**config.mk**
```make
export PLATFORM = asap7
export DESIGN_NAME = hazard_ctrl
export DESIGN_NICKNAME = d
export VERILOG_FILES = /design/src/rtl/pipe_pkg.sv /design/src/rtl/fwd_sel.sv /design/src/rtl/hazard_ctrl.sv
export SDC_FILE = /design/constraint.sdc
export NUM_CORES = 1
export LEC_CHECK = 0
export BUFFER_PORTS_ARGS = -buffer_cell BUFx2_ASAP7_75t_R
export CAP_MARGIN = 5
export CELL_PAD_IN_SITES_DETAIL_PLACEMENT = 0
export CELL_PAD_IN_SITES_GLOBAL_PLACEMENT = 1
export CORE_ASPECT_RATIO = 1.75
export CORE_UTILIZATION = 38
export CORNER = BC
export CTS_CLUSTER_SIZE = 12
export DETAILED_ROUTE_END_ITERATION = 8
export PLACE_DENSITY_LB_ADDON = 0.1
export SLEW_MARGIN = 20
export SYNTH_ARGS = -nofsm -noshare
export SYNTH_HDL_FRONTEND = slang
export SYNTH_SLANG_ARGS = --single-unit
export TNS_END_PERCENT = 10
```
**constraint.sdc**
```tcl
# times in ps, capacitances in fF
create_clock -name CLK -period 170 [get_ports CLK]
set_input_delay 17 -clock CLK [delete_from_list [all_inputs] [get_ports CLK]]
set_output_delay 17 -clock CLK [all_outputs]
set_load 0.5 [all_outputs]
```
**src/rtl/pipe_pkg.sv**
```systemverilog
// -----------------------------------------------------------------------------
// pipe_pkg
// Shared definitions for the pipeline hazard controller:
//   - state_e      : controller states (RUN, MEM_WAIT, FLUSH, ERROR)
//   - FWD_*        : ALU operand source selects driven on ForwardA/ForwardB
//   - ex_rec_t     : shadow record of the instruction currently in EX
//   - mem_rec_t    : shadow record of the instruction currently in MEM
//   - reg_match()  : register-dependency compare that never matches x0
// -----------------------------------------------------------------------------
package pipe_pkg;

  typedef enum logic [1:0] {
    ST_RUN      = 2'd0,
    ST_MEM_WAIT = 2'd1,
    ST_FLUSH    = 2'd2,
    ST_ERROR    = 2'd3
  } state_e;

  localparam logic [1:0] FWD_REG   = 2'b00;  // operand from the register file
  localparam logic [1:0] FWD_EXMEM = 2'b01;  // operand from the EX/MEM result
  localparam logic [1:0] FWD_MEMWB = 2'b10;  // operand from the MEM/WB result

  typedef struct packed {
    logic [4:0] rd;
    logic       wr;
    logic       load;
    logic       mem;
  } ex_rec_t;

  typedef struct packed {
    logic [4:0] rd;
    logic       wr;
    logic       mem;
  } mem_rec_t;

  // x0 is hard-wired to zero, so a write to it is never a real producer.
  function automatic logic reg_match(input logic [4:0] rs, input logic [4:0] rd);
    return (rd != 5'd0) && (rs == rd);
  endfunction

endpackage

```
**src/rtl/fwd_sel.sv**
```systemverilog
// -----------------------------------------------------------------------------
// fwd_sel
// Operand forwarding select for one ALU source register. The youngest producer
// (EX) wins over the older one (MEM). A load in EX cannot forward: its data does
// not exist yet, and the load-use stall covers that case instead.
//
// Ports:
//   i_rs        in  5  source register of the instruction in ID
//   i_ex_rd     in  5  destination of the instruction in EX
//   i_ex_wr     in  1  EX instruction writes its destination
//   i_ex_load   in  1  EX instruction is a load
//   i_mem_rd    in  5  destination of the instruction in MEM
//   i_mem_wr    in  1  MEM instruction writes its destination
//   o_sel       out 2  FWD_REG / FWD_EXMEM / FWD_MEMWB
// -----------------------------------------------------------------------------
module fwd_sel
  import pipe_pkg::*;
(
  input  logic [4:0] i_rs,
  input  logic [4:0] i_ex_rd,
  input  logic       i_ex_wr,
  input  logic       i_ex_load,
  input  logic [4:0] i_mem_rd,
  input  logic       i_mem_wr,
  output logic [1:0] o_sel
);

  always_comb begin
    // NOTE: default assigned first so every path drives o_sel; no latch is inferred.
    o_sel = FWD_REG;
    if (i_ex_wr && !i_ex_load && reg_match(i_rs, i_ex_rd)) begin
      o_sel = FWD_EXMEM;
    end else if (i_mem_wr && reg_match(i_rs, i_mem_rd)) begin
      o_sel = FWD_MEMWB;
    end
  end

endmodule

```
**src/rtl/hazard_ctrl.sv**
```systemverilog
// -----------------------------------------------------------------------------
// hazard_ctrl
// Hazard and stall controller for a 5-stage in-order pipeline. Keeps shadow
// records of the instructions in EX and MEM, stalls on data-memory latency and
// load-use dependencies, flushes on a redirect resolved in EX, selects ALU
// operand forwarding, and raises a sticky error when the data memory fails to
// acknowledge within TIMEOUT wait cycles.
//
// Parameter:
//   TIMEOUT      max MEM_WAIT cycles without DmemAck before entering ERROR
//
// Ports:
//   CLK          in   1  clock, rising edge
//   RST          in   1  synchronous active-high reset
//   IDrs1/2, IDrd in  5  register fields of the instruction in ID
//   IDUse1/2     in   1  ID reads rs1 / rs2
//   IDRegWrite   in   1  ID writes rd
//   IDMemRead    in   1  ID is a load
//   IDMemAccess  in   1  ID touches data memory
//   Redirect     in   1  taken branch/jump resolved in EX
//   DmemAck      in   1  data-memory completion for the access in MEM
//   PCWriteEn    out  1  PC advance enable
//   IFIDWriteEn  out  1  IF/ID advance enable
//   IFIDFlush    out  1  zero the IF/ID register
//   IDEXBubble   out  1  load a NOP into ID/EX
//   DmemReq      out  1  data-memory request for the access in MEM
//   ForwardA/B   out  2  ALU operand source for rs1 / rs2
//   Err          out  1  sticky data-memory timeout flag
// -----------------------------------------------------------------------------
module hazard_ctrl
  import pipe_pkg::*;
#(
  parameter int TIMEOUT = 15
) (
  input  logic       CLK,
  input  logic       RST,
  input  logic [4:0] IDrs1,
  input  logic [4:0] IDrs2,
  input  logic [4:0] IDrd,
  input  logic       IDUse1,
  input  logic       IDUse2,
  input  logic       IDRegWrite,
  input  logic       IDMemRead,
  input  logic       IDMemAccess,
  input  logic       Redirect,
  input  logic       DmemAck,
  output logic       PCWriteEn,
  output logic       IFIDWriteEn,
  output logic       IFIDFlush,
  output logic       IDEXBubble,
  output logic       DmemReq,
  output logic [1:0] ForwardA,
  output logic [1:0] ForwardB,
  output logic       Err
);

  localparam int CNT_W = (TIMEOUT < 1) ? 1 : $clog2(TIMEOUT + 1);

  state_e           r_state;
  ex_rec_t          r_ex;
  mem_rec_t         r_mem;
  logic [CNT_W-1:0] r_cnt;
  // A redirect seen while the pipeline is frozen is remembered and applied on
  // the cycle the stall ends, even if the input has dropped by then.
  logic             r_redir_pend;

  logic    w_stall;      // pipeline frozen this cycle by the data memory
  logic    w_go;         // pipeline advances this cycle
  logic    w_redir;      // redirect applied this cycle
  logic    w_load_use;   // load-use bubble inserted this cycle
  ex_rec_t w_ex_next;

  // ---------------------------------------------------------------------------
  // Stall / flush decisions (priority: ERROR > Dmem stall > redirect > load-use)
  // ---------------------------------------------------------------------------
  always_comb begin
    w_stall = 1'b0;
    w_go    = 1'b0;
    unique case (r_state)
      ST_RUN, ST_FLUSH: begin
        w_stall = r_mem.mem && !DmemAck;
        w_go    = !w_stall;
      end
      ST_MEM_WAIT: begin
        w_stall = !DmemAck;
        w_go    = DmemAck;
      end
      default: ;  // ERROR: everything frozen
    endcase

    // The cycle after a flush carries the squashed slot; its Redirect is stale.
    w_redir    = w_go && (r_redir_pend || (Redirect && (r_state != ST_FLUSH)));
    w_load_use = w_go && !w_redir && r_ex.load &&
                 ((IDUse1 && reg_match(IDrs1, r_ex.rd)) ||
                  (IDUse2 && reg_match(IDrs2, r_ex.rd)));

    if (w_redir || w_load_use) begin
      w_ex_next = '0;
    end else begin
      w_ex_next = '{rd: IDrd, wr: IDRegWrite, load: IDMemRead, mem: IDMemAccess};
    end
  end

  assign PCWriteEn   = w_go && !w_load_use;
  assign IFIDWriteEn = w_go && !w_load_use;
  assign IFIDFlush   = w_redir;
  assign IDEXBubble  = w_redir || w_load_use;
  assign DmemReq     = (r_state == ST_MEM_WAIT) ||
                       (((r_state == ST_RUN) || (r_state == ST_FLUSH)) && r_mem.mem);
  assign Err         = (r_state == ST_ERROR);

  // ---------------------------------------------------------------------------
  // Forwarding selects, one compare unit per ALU source
  // ---------------------------------------------------------------------------
  fwd_sel u_fwd_a (
    .i_rs      (IDrs1),
    .i_ex_rd   (r_ex.rd),
    .i_ex_wr   (r_ex.wr),
    .i_ex_load (r_ex.load),
    .i_mem_rd  (r_mem.rd),
    .i_mem_wr  (r_mem.wr),
    .o_sel     (ForwardA)
  );

  fwd_sel u_fwd_b (
    .i_rs      (IDrs2),
    .i_ex_rd   (r_ex.rd),
    .i_ex_wr   (r_ex.wr),
    .i_ex_load (r_ex.load),
    .i_mem_rd  (r_mem.rd),
    .i_mem_wr  (r_mem.wr),
    .o_sel     (ForwardB)
  );

  // ---------------------------------------------------------------------------
  // State, shadow records and wait counter
  // ---------------------------------------------------------------------------
  // NOTE: non-blocking assignments so every register samples pre-edge values.
  always_ff @(posedge CLK) begin
    if (RST) begin
      r_state      <= ST_RUN;
      r_ex         <= '0;
      r_mem        <= '0;
      r_cnt        <= '0;
      r_redir_pend <= 1'b0;
    end else begin
      if (w_go) begin
        r_ex  <= w_ex_next;
        r_mem <= '{rd: r_ex.rd, wr: r_ex.wr, mem: r_ex.mem};
      end

      unique case (r_state)
        ST_RUN, ST_FLUSH: begin
          r_cnt <= '0;
          if (w_stall) begin
            r_state      <= ST_MEM_WAIT;
            r_redir_pend <= Redirect && (r_state == ST_RUN);
          end else if (w_redir) begin
            r_state <= ST_FLUSH;
          end else begin
            r_state <= ST_RUN;
          end
        end

        ST_MEM_WAIT: begin
          if (DmemAck) begin
            r_cnt        <= '0;
            r_redir_pend <= 1'b0;
            r_state      <= w_redir ? ST_FLUSH : ST_RUN;
          end else begin
            r_cnt <= r_cnt + 1'b1;
            if (Redirect) begin
              r_redir_pend <= 1'b1;
            end
            if (int'(r_cnt) + 1 >= TIMEOUT) begin
              r_state <= ST_ERROR;
            end
          end
        end

        default: r_state <= ST_ERROR;  // sticky until reset
      endcase
    end
  end

endmodule

```
# Word level (Yosys, flattened, before mapping)
# Index checks and enable logic that the tools add are counted.
[totals]
input_bits = 24
reg_bits = 22
elab_cells = 78
[classes]
reduce_logical = 36
n_lt_le_gt_ge = 1
n_addsub = 2
muxes = 18
n_eq_ne = 11
[op_table]
columns = ["cell", "count"]
rows = [
  ["equality test 5 bit", 4],
  ["logical AND 1 bit", 20],
  ["2-to-1 mux 2 bit", 8],
  ["nonzero test 5 bit", 2],
  ["2-to-1 mux 8 bit", 1],
  ["one-hot mux 4 bit (2 select lines)", 1],
  ["one-hot mux 1 bit (2 select lines)", 3],
  ["adder 4 x 1 -> 5 bit, second input constant", 1],
  ["greater-or-equal comparator 5 x 4 -> 1 bit, second input constant", 1],
  ["zero test 1 bit", 5],
  ["logical OR 1 bit", 5],
  ["adder 4 x 1 -> 4 bit, second input constant", 1],
  ["equality test 2 bit, second input constant", 2],
  ["2-to-1 mux 4 bit", 1],
  ["!= test 2 bit, second input constant", 2],
  ["one-hot mux 2 bit (2 select lines)", 1],
  ["2-to-1 mux 1 bit", 3],
  ["!= test 3 x 2 -> 1 bit, second input constant", 1],
  ["!= test 3 bit, second input constant", 1],
  ["AND reduction 3 bit", 1],
  ["equality test 2 x 1 -> 1 bit, second input constant", 1],
  ["zero test 2 bit", 1],
  ["nonzero test 2 bit", 1],
  ["OR reduction 2 bit", 1],
]

# Depth between registers and ports, before layout
# Gate-level depths: netlist of the first run.
[depth]
depth_word = 11
mapped_depth = 6
depth_no_buf = 5

# Hierarchy
# Synthesis of the first run repeated with hierarchy kept, for this count alone.
[unflattened]
hier_cells = 208
hier_area_um2 = 26.652
[modules_own_cells]
columns = ["mod", "area_per_inst_um2", "cells_per_inst", "instances"]
rows = [
  ["hazard_ctrl", 21.170, 160, 1],
  ["fwd_sel", 2.741, 24, 2],
]

# Worst setup path after synthesis of the first run
# Ideal clock, no wire load.
[synth_timing]
path_type = "register -> register"
start = "register r_ex[3] (netlist bit)"
end = "register r_ex[0] (netlist bit)"
t_arrival_ps = 180.6
setup_slack_ps = -19.8
stages_incl_launch_ff = 6
setup_time_ps = 9.2
n_path_buf = 0
synth_period_minus_slack_ps = 189.8
path_cell_list = "DFFHQNx1 -> XNOR2x2 -> OR5x1 -> OA22x2 -> OA211x2 -> AO32x1"
[synth_between]
elab_chain_cells = 7
[synth_rtl]
columns = ["item", "line", "source"]
rows = [
  ["start: declaration", "hazard_ctrl.sv:60", "ex_rec_t r_ex;"],
  ["start signal: assignment", "hazard_ctrl.sv:148", "r_ex <= w_ex_next;"],
  ["equality test 5 bit or nonzero test 5 bit (tied branches)", "pipe_pkg.sv:38", "return (rd != 5'd0) && (rs == rd);"],
  ["logical AND 1 bit", "pipe_pkg.sv:38", ""],
  ["logical AND 1 bit, on equally long branches", "hazard_ctrl.sv:94, hazard_ctrl.sv:95", ""],
  ["logical OR 1 bit (*)", "hazard_ctrl.sv:94", "((IDUse1 && reg_match(IDrs1, r_ex.rd)) ||"],
  ["logical AND 1 bit (*)", "hazard_ctrl.sv:93", "w_load_use = w_go && !w_redir && r_ex.load &&"],
  ["logical OR 1 bit (*)", "hazard_ctrl.sv:97", "if (w_redir || w_load_use) begin"],
  ["2-to-1 mux 8 bit (*)", "hazard_ctrl.sv:97", ""],
]
# Every way passes the cells marked *; elsewhere a longest branch is shown, timed or not.
# A chain may end at the register's enable or synchronous reset.

# Worst setup path in the final report of the first run
[layout_timing]
start = "register r_ex[3] (netlist bit)"
end = "output IDEXBubble"
[layout_between]
elab_chain_cells = 6
[layout_rtl]
columns = ["item", "line", "source"]
rows = [
  ["equality test 5 bit or nonzero test 5 bit (tied branches)", "pipe_pkg.sv:38", ""],
  ["logical AND 1 bit", "pipe_pkg.sv:38", ""],
  ["logical AND 1 bit, on equally long branches", "hazard_ctrl.sv:94, hazard_ctrl.sv:95", ""],
  ["logical OR 1 bit (*)", "hazard_ctrl.sv:94", ""],
  ["logical AND 1 bit (*)", "hazard_ctrl.sv:93", ""],
  ["logical OR 1 bit (*)", "hazard_ctrl.sv:107", "assign IDEXBubble = w_redir || w_load_use;"],
  ["end: declaration", "hazard_ctrl.sv:50", "output logic IDEXBubble,"],
]
# Marks and branches as above.

==> results of run 1 <==
[cells in the final DEF, fill, tap and decap left out, drive strengths merged, types with 3 or more instances in the layout]
master,instances
NOR2,8
OR3,6
INV,20
OR2,4
NAND2,9
AND3,3
XOR2,10
DFFHQN,22
OA211,10
AND5,4
OA21,8
XNOR2,10
AO32,8
BUF,71
AO21,9
[power groups by stage]
stage / sequential, mW / clock [mW] / combinational, mW
final: 0.221 / 0.0980 / 0.133
after global routing: 0.221 / 0.105 / 0.138
after CTS: 0.221 / 0.100 / 0.133
after detailed placement: 0.228 / 0 / 0.120
after global placement: 0.228 / 0 / 0.119
after floorplan: 0.228 / 0 / 0.0790
[final cells by class]
type	count	share of cell area (%)
clock buffer	4	1.26
inverter	20	3.38
multi-input combinational	99	43.4
sequential	22	24.2
tap	68	7.42
timing repair buffer	67	20.3
[repair_timing]
item                                   in CTS  in global routing
setup buffers                               5                  1
hold buffers                                9                  0
setup endpoints to repair                  18                 18
pin swaps                                  15                  8
resized for setup                          15                  1
endpoints found under the hold margin      12                  0
[per-stage QoR]
stage / total power [mW] / TNS [ps]
global route: 0.464 / -536
finish: 0.452 / -445
global placement: 0.347 / -252
CTS: 0.454 / -491
detailed placement: 0.348 / -286
floorplan: 0.307 / -168
[path summary, 6_finish.rpt]
kind,cells past startpoint,startpoint,slack [ps],to
worst max register to register,5,r_ex[3],-18,r_ex[7]
worst max-delay path,6,r_ex[3],-54,IDEXBubble
worst min register to register,2,r_cnt[3],48,r_cnt[3]
worst min-delay path,3,IDMemRead,3,r_ex[1]
[cells by family (layout without fill, tap and decap cells)]
kind of cell | Yosys count | in the layout | synth area share (%)
AOI/OAI and AO/OA | 42 | 42 | 24.2
and+or+nand+nor | 37 | 37 | 17.9
buffers and inverters | 25 | 91 | 6.90
DFF | 22 | 22 | 33.7
xor gates and xnor gates | 20 | 20 | 17.2
[critical path: stages, from the launching register on]
cell,delay (ps)
DFFHQNx1,48
XNOR2x2,27
OR5x1,36
OA22x2,22
NOR2x1,11
AO21x1,15
BUFx3,12
[state kept, by name (all words and copies together) (netlist names)]
signal        cells
r_cnt             4
r_ex              8
r_mem             7
r_redir_pend      1
r_state           2
[metal layers]
metal	global-route usage (%)	share of wire (%)	vias to the layer above
M7	0	0	-
M6	0	0	0
M5	2.02	3.2	0
M2	10.5	29	833
M1	-	-	636
M4	1.35	5.7	22
M3	17.4	62	63
==> out/qor.csv, run 1 <==
metric,value,unit
cts_sinks,22,
multiInputGateArea,11.6,um2
wl_m4,25,um
syn2layout_area_growth,40.5,%
design_area,26.7,um2
synth-seq-cells,22,
fmax,4470,MHz
grt_pass1_vias,1591,
clockBufferDepth,2,
synthTopCellsByArea,"DFFHQNx1 34%, XOR2x2 8.4%, OA211x2 6.1%",
rsz0062_at_grt,true,
pwr-share-comb,29.5,%
routed_wirelength,436,um
slew_headroom,87.0,%
required,153,ps
wire_per_inst,1.56,um
h-tree-depth,1,
core,48.6,um2
drive_gt1_share,55.2,%
clkSlewWorstSetupHoldPaths,27,ps
hp-class,input pin to flop,
synth_top_area_share,33.7,%
ant_nets,0,
final_util,55.0,%
diodes,0,
dr.pass1.iters,3,
cap_violations,0,
grt_usage,6.67,%
grt.overflow.total,0,
cts_buffers,3,
layout.cells.non_filler,280,
port_buffers,33,
vias_per_cell,5.55,
synth_cells,146,
critPathKind,flop to output pin,
drtIter0Drc,20,
crit_arrival,207,ps
synth_top_area_cell,DFFHQNx1,
dp_hpwl,366,um
drc_errors,0,
synth_cell_types,23,
wl_m3,269,um
synth_ff_type,DFFHQNx1,
worst-path-max-fanout,3,
grt_start_max_net_pins,17,
clkPwrFrac,21.7,%
cts_tree,done,
dieArea,83.4,um2
synth_most_common_cell,DFFHQNx1,
setup_viol,17,
synthesis.area,19.0,um2
pin_count,34,
nFillCells,288,
place_ws,-29.1,ps
start_kind,flop,
p_leak,18.1,nW
violations,setup timing,
regArea,6.46,um2
initial_utilization,39.1,%
row_count,34,
switching_share,26.8,%
powerDensity,16900,nW/um2
synth_async_sr_flop_share,0,%
synth_common_cells,"22 x DFFHQNx1, 20 x INVx1, 10 x OA211x2, 10 x XOR2x2",
fin_skew,2.60,ps
cts_root_buf,BUFx2,
finalNetCount,237,
p_int,331,uW
fp.dieH,11.4,um
critical_path.endpoint_type,output pin,
fin_crit_sh,132,%
worst_pin_slew,41.6,ps
avgSynthCellArea,0.130,um2
final_hold_viol_count,0,
clk_latency,35,ps
synth_nets,170,
final.setup.worst_slack,-53.7,ps
place_inst,261,
m2_length,127,um
fin_crit,224,ps
synth.yosys.seq_area_share,33.7,%
ys_warn_count,1,
vias,1554,
switchingPower,121,uW
hold_slack,3.23,ps
ir_drop,5.98,mV
grt_pass1_wl,686,um
gp_congestion,0.512,
die_w,7.35,um
placed_cell_area,24.7,um2
p_seq_share,48.8,%
run_status,"finished, violations left",
drv_slew,0,
Note: power is estimated with default switching activity, not from simulation.
==> run 2, diff against run 1 <==
--- a/config.mk
+++ b/config.mk
@@ -7,2 +7,3 @@
 export LEC_CHECK = 0
+export ABC_CLOCK_PERIOD_IN_PS = 170
 export BUFFER_PORTS_ARGS = -buffer_cell BUFx2_ASAP7_75t_R
@@ -16,2 +17,3 @@
 export DETAILED_ROUTE_END_ITERATION = 8
+export MAX_ROUTING_LAYER = M5
 export PLACE_DENSITY_LB_ADDON = 0.1
==> constraint.sdc (replaced) <==
# times in ps, capacitances in fF
create_clock -name CLK -period 170 [get_ports CLK]
set_input_delay 8.5 -clock CLK [delete_from_list [all_inputs] [get_ports CLK]]
set_output_delay 8.5 -clock CLK [all_outputs]
set_load 0.5 [all_outputs]
==> run 2 against run 1 <==
- the run still ends with setup timing unresolved
- sequential power about the same
- clock-buffer cell count is 1 lower
- flip-flop and latch count is the same
- worst setup slack worse by 2.0 ps
- via count shrank 1.7%
- design area up 0.33%
- first-iteration DRC count rose to 2.6 times the previous value
- core utilization rose by 0.18 points
- critical path depth is 1 higher
- critical path type unchanged
- largest power group unchanged
==> out/qor.csv, run 2 (same netlist as run 1, synthesis figures left out) <==
metric,value,unit
mostFrequentLayoutCells,"47 x BUFx2, 26 x BUFx3, 19 x INVx1, 18 x DFFHQNx1",
grt_pass1_wl,703,um
place_inst,257,
cts_buffers,3,
fmax,4430,MHz
drive_gt1_share,56.9,%
powerDensity,16600,nW/um2
clockBufferDepth,2,
worst_pin_slew,41.7,ps
placed_cell_area,24.3,um2
grt_start_max_net_pins,17,
vias,1527,
min_from,RST,
critical_path.endpoint_type,output pin,
mostFrequentLayoutCell,BUFx2,
cap_violations,0,
final_util,55.2,%
dieArea,83.4,um2
h-tree-depth,1,
grt_pass1_vias,1648,
row_count,34,
finalSetupTns,-420,ps
fin_skew,2.84,ps
die_w,7.35,um
dr.pass1.iters,4,
fp.dieH,11.4,um
layout.cells.non_filler,284,
largest_reg_flops,8,
dp_hpwl,364,um
worst-path-max-fanout,3,
violations,setup timing,
ir_drop,7.16,mV
fin_crit,226,ps
wl_m4,24,um
required,162,ps
clk_latency,35,ps
cts_tree,done,
p_leak,18.0,nW
port_buffers,33,
r2r-start,r_ex[3],
fin_crit_sh,133,%
setup_viol,16,
rsz0062_at_grt,true,
syn2layout_area_growth,41.0,%
initial_utilization,39.1,%
design_area,26.8,um2
critPathKind,flop to output pin,
final.setup.worst_slack,-55.7,ps
hp-class,input pin to flop,
routed_wirelength,434,um
cts_root_buf,BUFx2,
ant_nets,0,
gp_congestion,0.537,
slew_headroom,87.0,%
final_hold_viol_count,0,
run_status,"finished, violations left",
start_kind,flop,
cts_sinks,22,
power,444,uW
finalNetCount,241,
place_ws,-27.5,ps
vias_per_cell,5.38,
m2_length,124,um
core,48.6,um2
clkSlewWorstSetupHoldPaths,29,ps
pin_count,34,
grt_usage,8.88,%
crit_arrival,217,ps
top_regs,"r_ex (8), r_mem (7), r_cnt (4)",
hold_slack,2.58,ps
drc_errors,0,
regMostFlops,r_ex,
diodes,0,
wire_per_inst,1.53,um
grt.overflow.total,0,
wl_m3,256,um
crit_start,r_ex[3],
drv_slew,0,
drtIter0Drc,51,
-- run 2: report_power, final --
group	internal, mW	total [mW]	leakage [nW]	switching, mW
sequential	0.209	0.222	3.76	0.0130
clock	0.0275	0.0899	0.179	0.0624
combinational	0.0842	0.132	14.1	0.0482
-- run 2: layout make-up --
cell class	count	area, um2
clock buffer	3	0.219
clock inverter	1	0.0729
fill	282	21.8
inverter	20	0.889
multi-input combinational	99	11.5
sequential	22	6.47
tap	68	1.98
timing repair buffer	71	5.63
-- run 2: final timing paths --
| kind | end | slack, ps | cells after the start |
|---|---|---|---|
| setup / recovery | IDEXBubble | -56 | 7 |
| hold / removal | r_cnt[2] | 3 | 4 |
| setup reg to reg | r_ex[6] | -19 | 5 |
| hold reg to reg | r_cnt[3] | 48 | 2 |
-- run 2: metal layers --
layer  track usage, %  vias to the layer above  part of all wire, %
M1                  -                      645                    -
M2               10.9                      789                   29
M3               17.0                       72                   59
M4               1.30                       21                  5.5
M5               3.12                        0                  6.5
M6                  -                        0                    0
M7                  -                        -                    0
-- run 2: worst max-delay path, stage by stage, from the launching register on --
cell and delay, ps:
DFFHQNx1 49, XNOR2x2 28, OR5x1 36, OA22x2 21, BUFx3 14, NOR2x2 7, AO21x1 14, BUFx3 12
-- run 2: repair_timing --
item                                   in CTS  in global routing
resized for setup                          14                  2
setup buffers                               2                  2
gates cloned                                0                  0
setup endpoints to repair                  17                 17
pin swaps                                  14                  7
endpoints found under the hold margin      14                  0
hold buffers                               19                  0
==> run 3, diff against run 2 <==
Settings changed: ABC_AREA from default to 1, CORE_UTILIZATION 38 to 39.
==> run 3 against run 2 <==
- the flow still finishes with violations (setup timing)
- synthesized cell count is 16% higher
- design area is 9.9% higher
- clock power is 12% higher
- critical path type unchanged
- largest cell class unchanged
==> out/qor.csv, run 3 <==
metric,value,unit
run_status,"finished, violations left",
violations,setup timing,
reg2reg_slack,-30,ps
synth_top_area_cell,DFFHQNx1,
path_cells,"INVx1, NOR2x1, NAND2x1, NAND2x1, NOR3x1, OAI21x1, BUFx3, OAI21x1, BUFx3",
mostFrequentLayoutCells,"32 x BUFx2, 26 x BUFx3, 19 x DFFHQNx1, 14 x INVx1, 14 x AOI21x1",
synth_top_area_share,28.6,%
final_util,53.4,%
layout.cells.non_filler,299,
grt_start_max_net_pins,20,
powerDensity,15800,nW/um2
synth_nets,193,
place_inst,286,
synth.yosys.seq_area_share,28.6,%
h-tree-depth,1,
hp-class,input pin to flop,
synthTopCellsByArea,"DFFHQNx1 29%, XNOR2x2 9.3%, AOI21x1 7.3%",
row_count,36,
wl_m4,20,um
drive_gt1_share,52.0,%
setup_viol,16,
crit_arrival,204,ps
clkSlewWorstSetupHoldPaths,29,ps
ys_warn_count,1,
synth_common_cells,"22 x DFFHQNx1, 15 x INVx1, 14 x AOI21x1",
reg2reg_to,r_ex[7],
vias,1555,
clockBufferDepth,2,
ir_drop,8.01,mV
pin_count,34,
gp_congestion,0.591,
crit_start,r_ex[3],
synth-seq-cells,22,
clk_latency,36,ps
wire_per_inst,1.52,um
syn2layout_area_growth,31.1,%
fin_crit_sh,125,%
r2r-start,r_ex[3],
grt_pass1_wl,754,um
die_w,7.74,um
cts_sinks,22,
finalNetCount,252,
core,55.1,um2
slew_headroom,87.0,%
critical_path.endpoint_type,output pin,
grt_pass1_vias,1703,
p_leak,20.8,nW
m2_length,144,um
worst_pin_slew,41.5,ps
dp_hpwl,397,um
synth_ff_type,DFFHQNx1,
largest_reg_flops,8,
final_hold_viol_count,0,
whs_path_depth,4,
fin_skew,3.25,ps
max_stage_delay,52,ps
nFillCells,314,
worstHoldEndpoint,r_ex[1],
dieArea,93.2,um2
cts_root_buf,BUFx2,
ant_nets,0,
routed_wirelength,455,um
finalSetupTns,-505,ps
fmax,4710,MHz
diodes,0,
min_from,IDMemRead,
start_kind,flop,
place_ws,-11.2,ps
synth_cells,169,
drc_errors,0,
vias_per_cell,5.20,
grt_usage,8.18,%
synth_cell_types,32,
power,464,uW
fp.dieH,12.0,um
worst-path-max-fanout,4,
top_regs,"r_ex (8), r_mem (7), r_cnt (4)",
critPathKind,flop to output pin,
multiInputGateArea,14.6,um2
wl_m3,274,um
cts_tree,done,
synth_most_common_cell,DFFHQNx1,
initial_utilization,40.8,%
final.setup.worst_slack,-42.4,ps
cts_buffers,3,
regArea,6.46,um2
grt.overflow.total,0,
port_buffers,33,
design_area,29.5,um2
dr.pass1.iters,2,
cap_violations,0,
regMostFlops,r_ex,
rsz0062_at_grt,true,
synthesis.area,22.5,um2
placed_cell_area,28.1,um2
avgSynthCellArea,0.133,um2
required,162,ps
drtIter0Drc,11,
drv_slew,0,
mostFrequentLayoutCell,BUFx2,
hold_slack,1.15,ps
fin_crit,212,ps
rr_worst_depth,11,
slowest_stage,DFFHQNx1,
synth_async_sr_flop_share,0,%
-- run 3: cell types whose count changed in the layout (fill, tap and decap cells not counted), sizes merged, moves of 4 or more --
cell	before	now
OR3	6	0
AO32	8	0
BUF	74	64
NAND3	0	11
AND3	3	11
OA211	10	4
AOI21	2	14
AND2	1	7
XOR2	10	6
NOR2	8	12
-- run 3: timing repair --
item,4_1_cts,5_1_grt
endpoints found under the setup margin,17,22
pin swaps,13,5
setup buffers,2,4
hold buffers,3,0
cloned,0,0
resized for setup,11,4
endpoints found under the hold margin,7,0
-- run 3: routing by layer --
metal,GRT usage (%),vias to the layer above,share of wire [%]
M5,2.19,0,3.5
M3,15.4,46,60
M4,1.26,14,4.4
M6,-,0,0
M7,-,-,0
M2,10.9,816,32
M1,-,679,-
-- run 3: worst max-delay path, delay by kind of cell (launching register included) --
kind	cells	cell delay, ps
AO/OA/AOI/OAI	2	23
buffers and inverters	3	43
flip-flops	1	52
AND/OR/NAND/NOR	4	50
-- run 3: worst max-delay path by stage --
stage / to / depth (start not counted) / slack (ps)
6_report: IDEXBubble / 9 / -42
4_1_cts: ForwardB[1] / 9 / -45
5_1_grt: IDEXBubble / 9 / -51
2_1_floorplan: PCWriteEn / 9 / -10
3_3_place_gp: r_ex[5] / 9 / -9
3_5_place_dp: r_ex[1] / 9 / -11
-- run 3: layout make-up --
type / count / share of cell area (%)
tap: 72 / 7.13
multi-input combinational: 123 / 49.5
inverter: 18 / 3.07
clock buffer: 4 / 1.14
sequential: 22 / 21.9
timing repair buffer: 60 / 17.3
-- run 3: where the power goes --
| part | leakage (nW) | switching [mW] | internal [mW] | total [mW] |
|---|---|---|---|---|
| Sequential | 3.72 | 0.0115 | 0.207 | 0.218 |
| Clock | 0.217 | 0.0624 | 0.0383 | 0.101 |
| Combinational | 16.9 | 0.0633 | 0.0816 | 0.145 |
| Total | 20.8 | 0.137 | 0.327 | 0.464 |
-- run 3: cell families after synthesis --
family,after synthesis,share of synthesized area [%]
and+or+nand+nor,65,32.3
AOI/OAI and AO/OA,39,18.7
buffers and inverters,24,6.88
DFF,22,28.6
xor gates and xnor gates,19,13.6
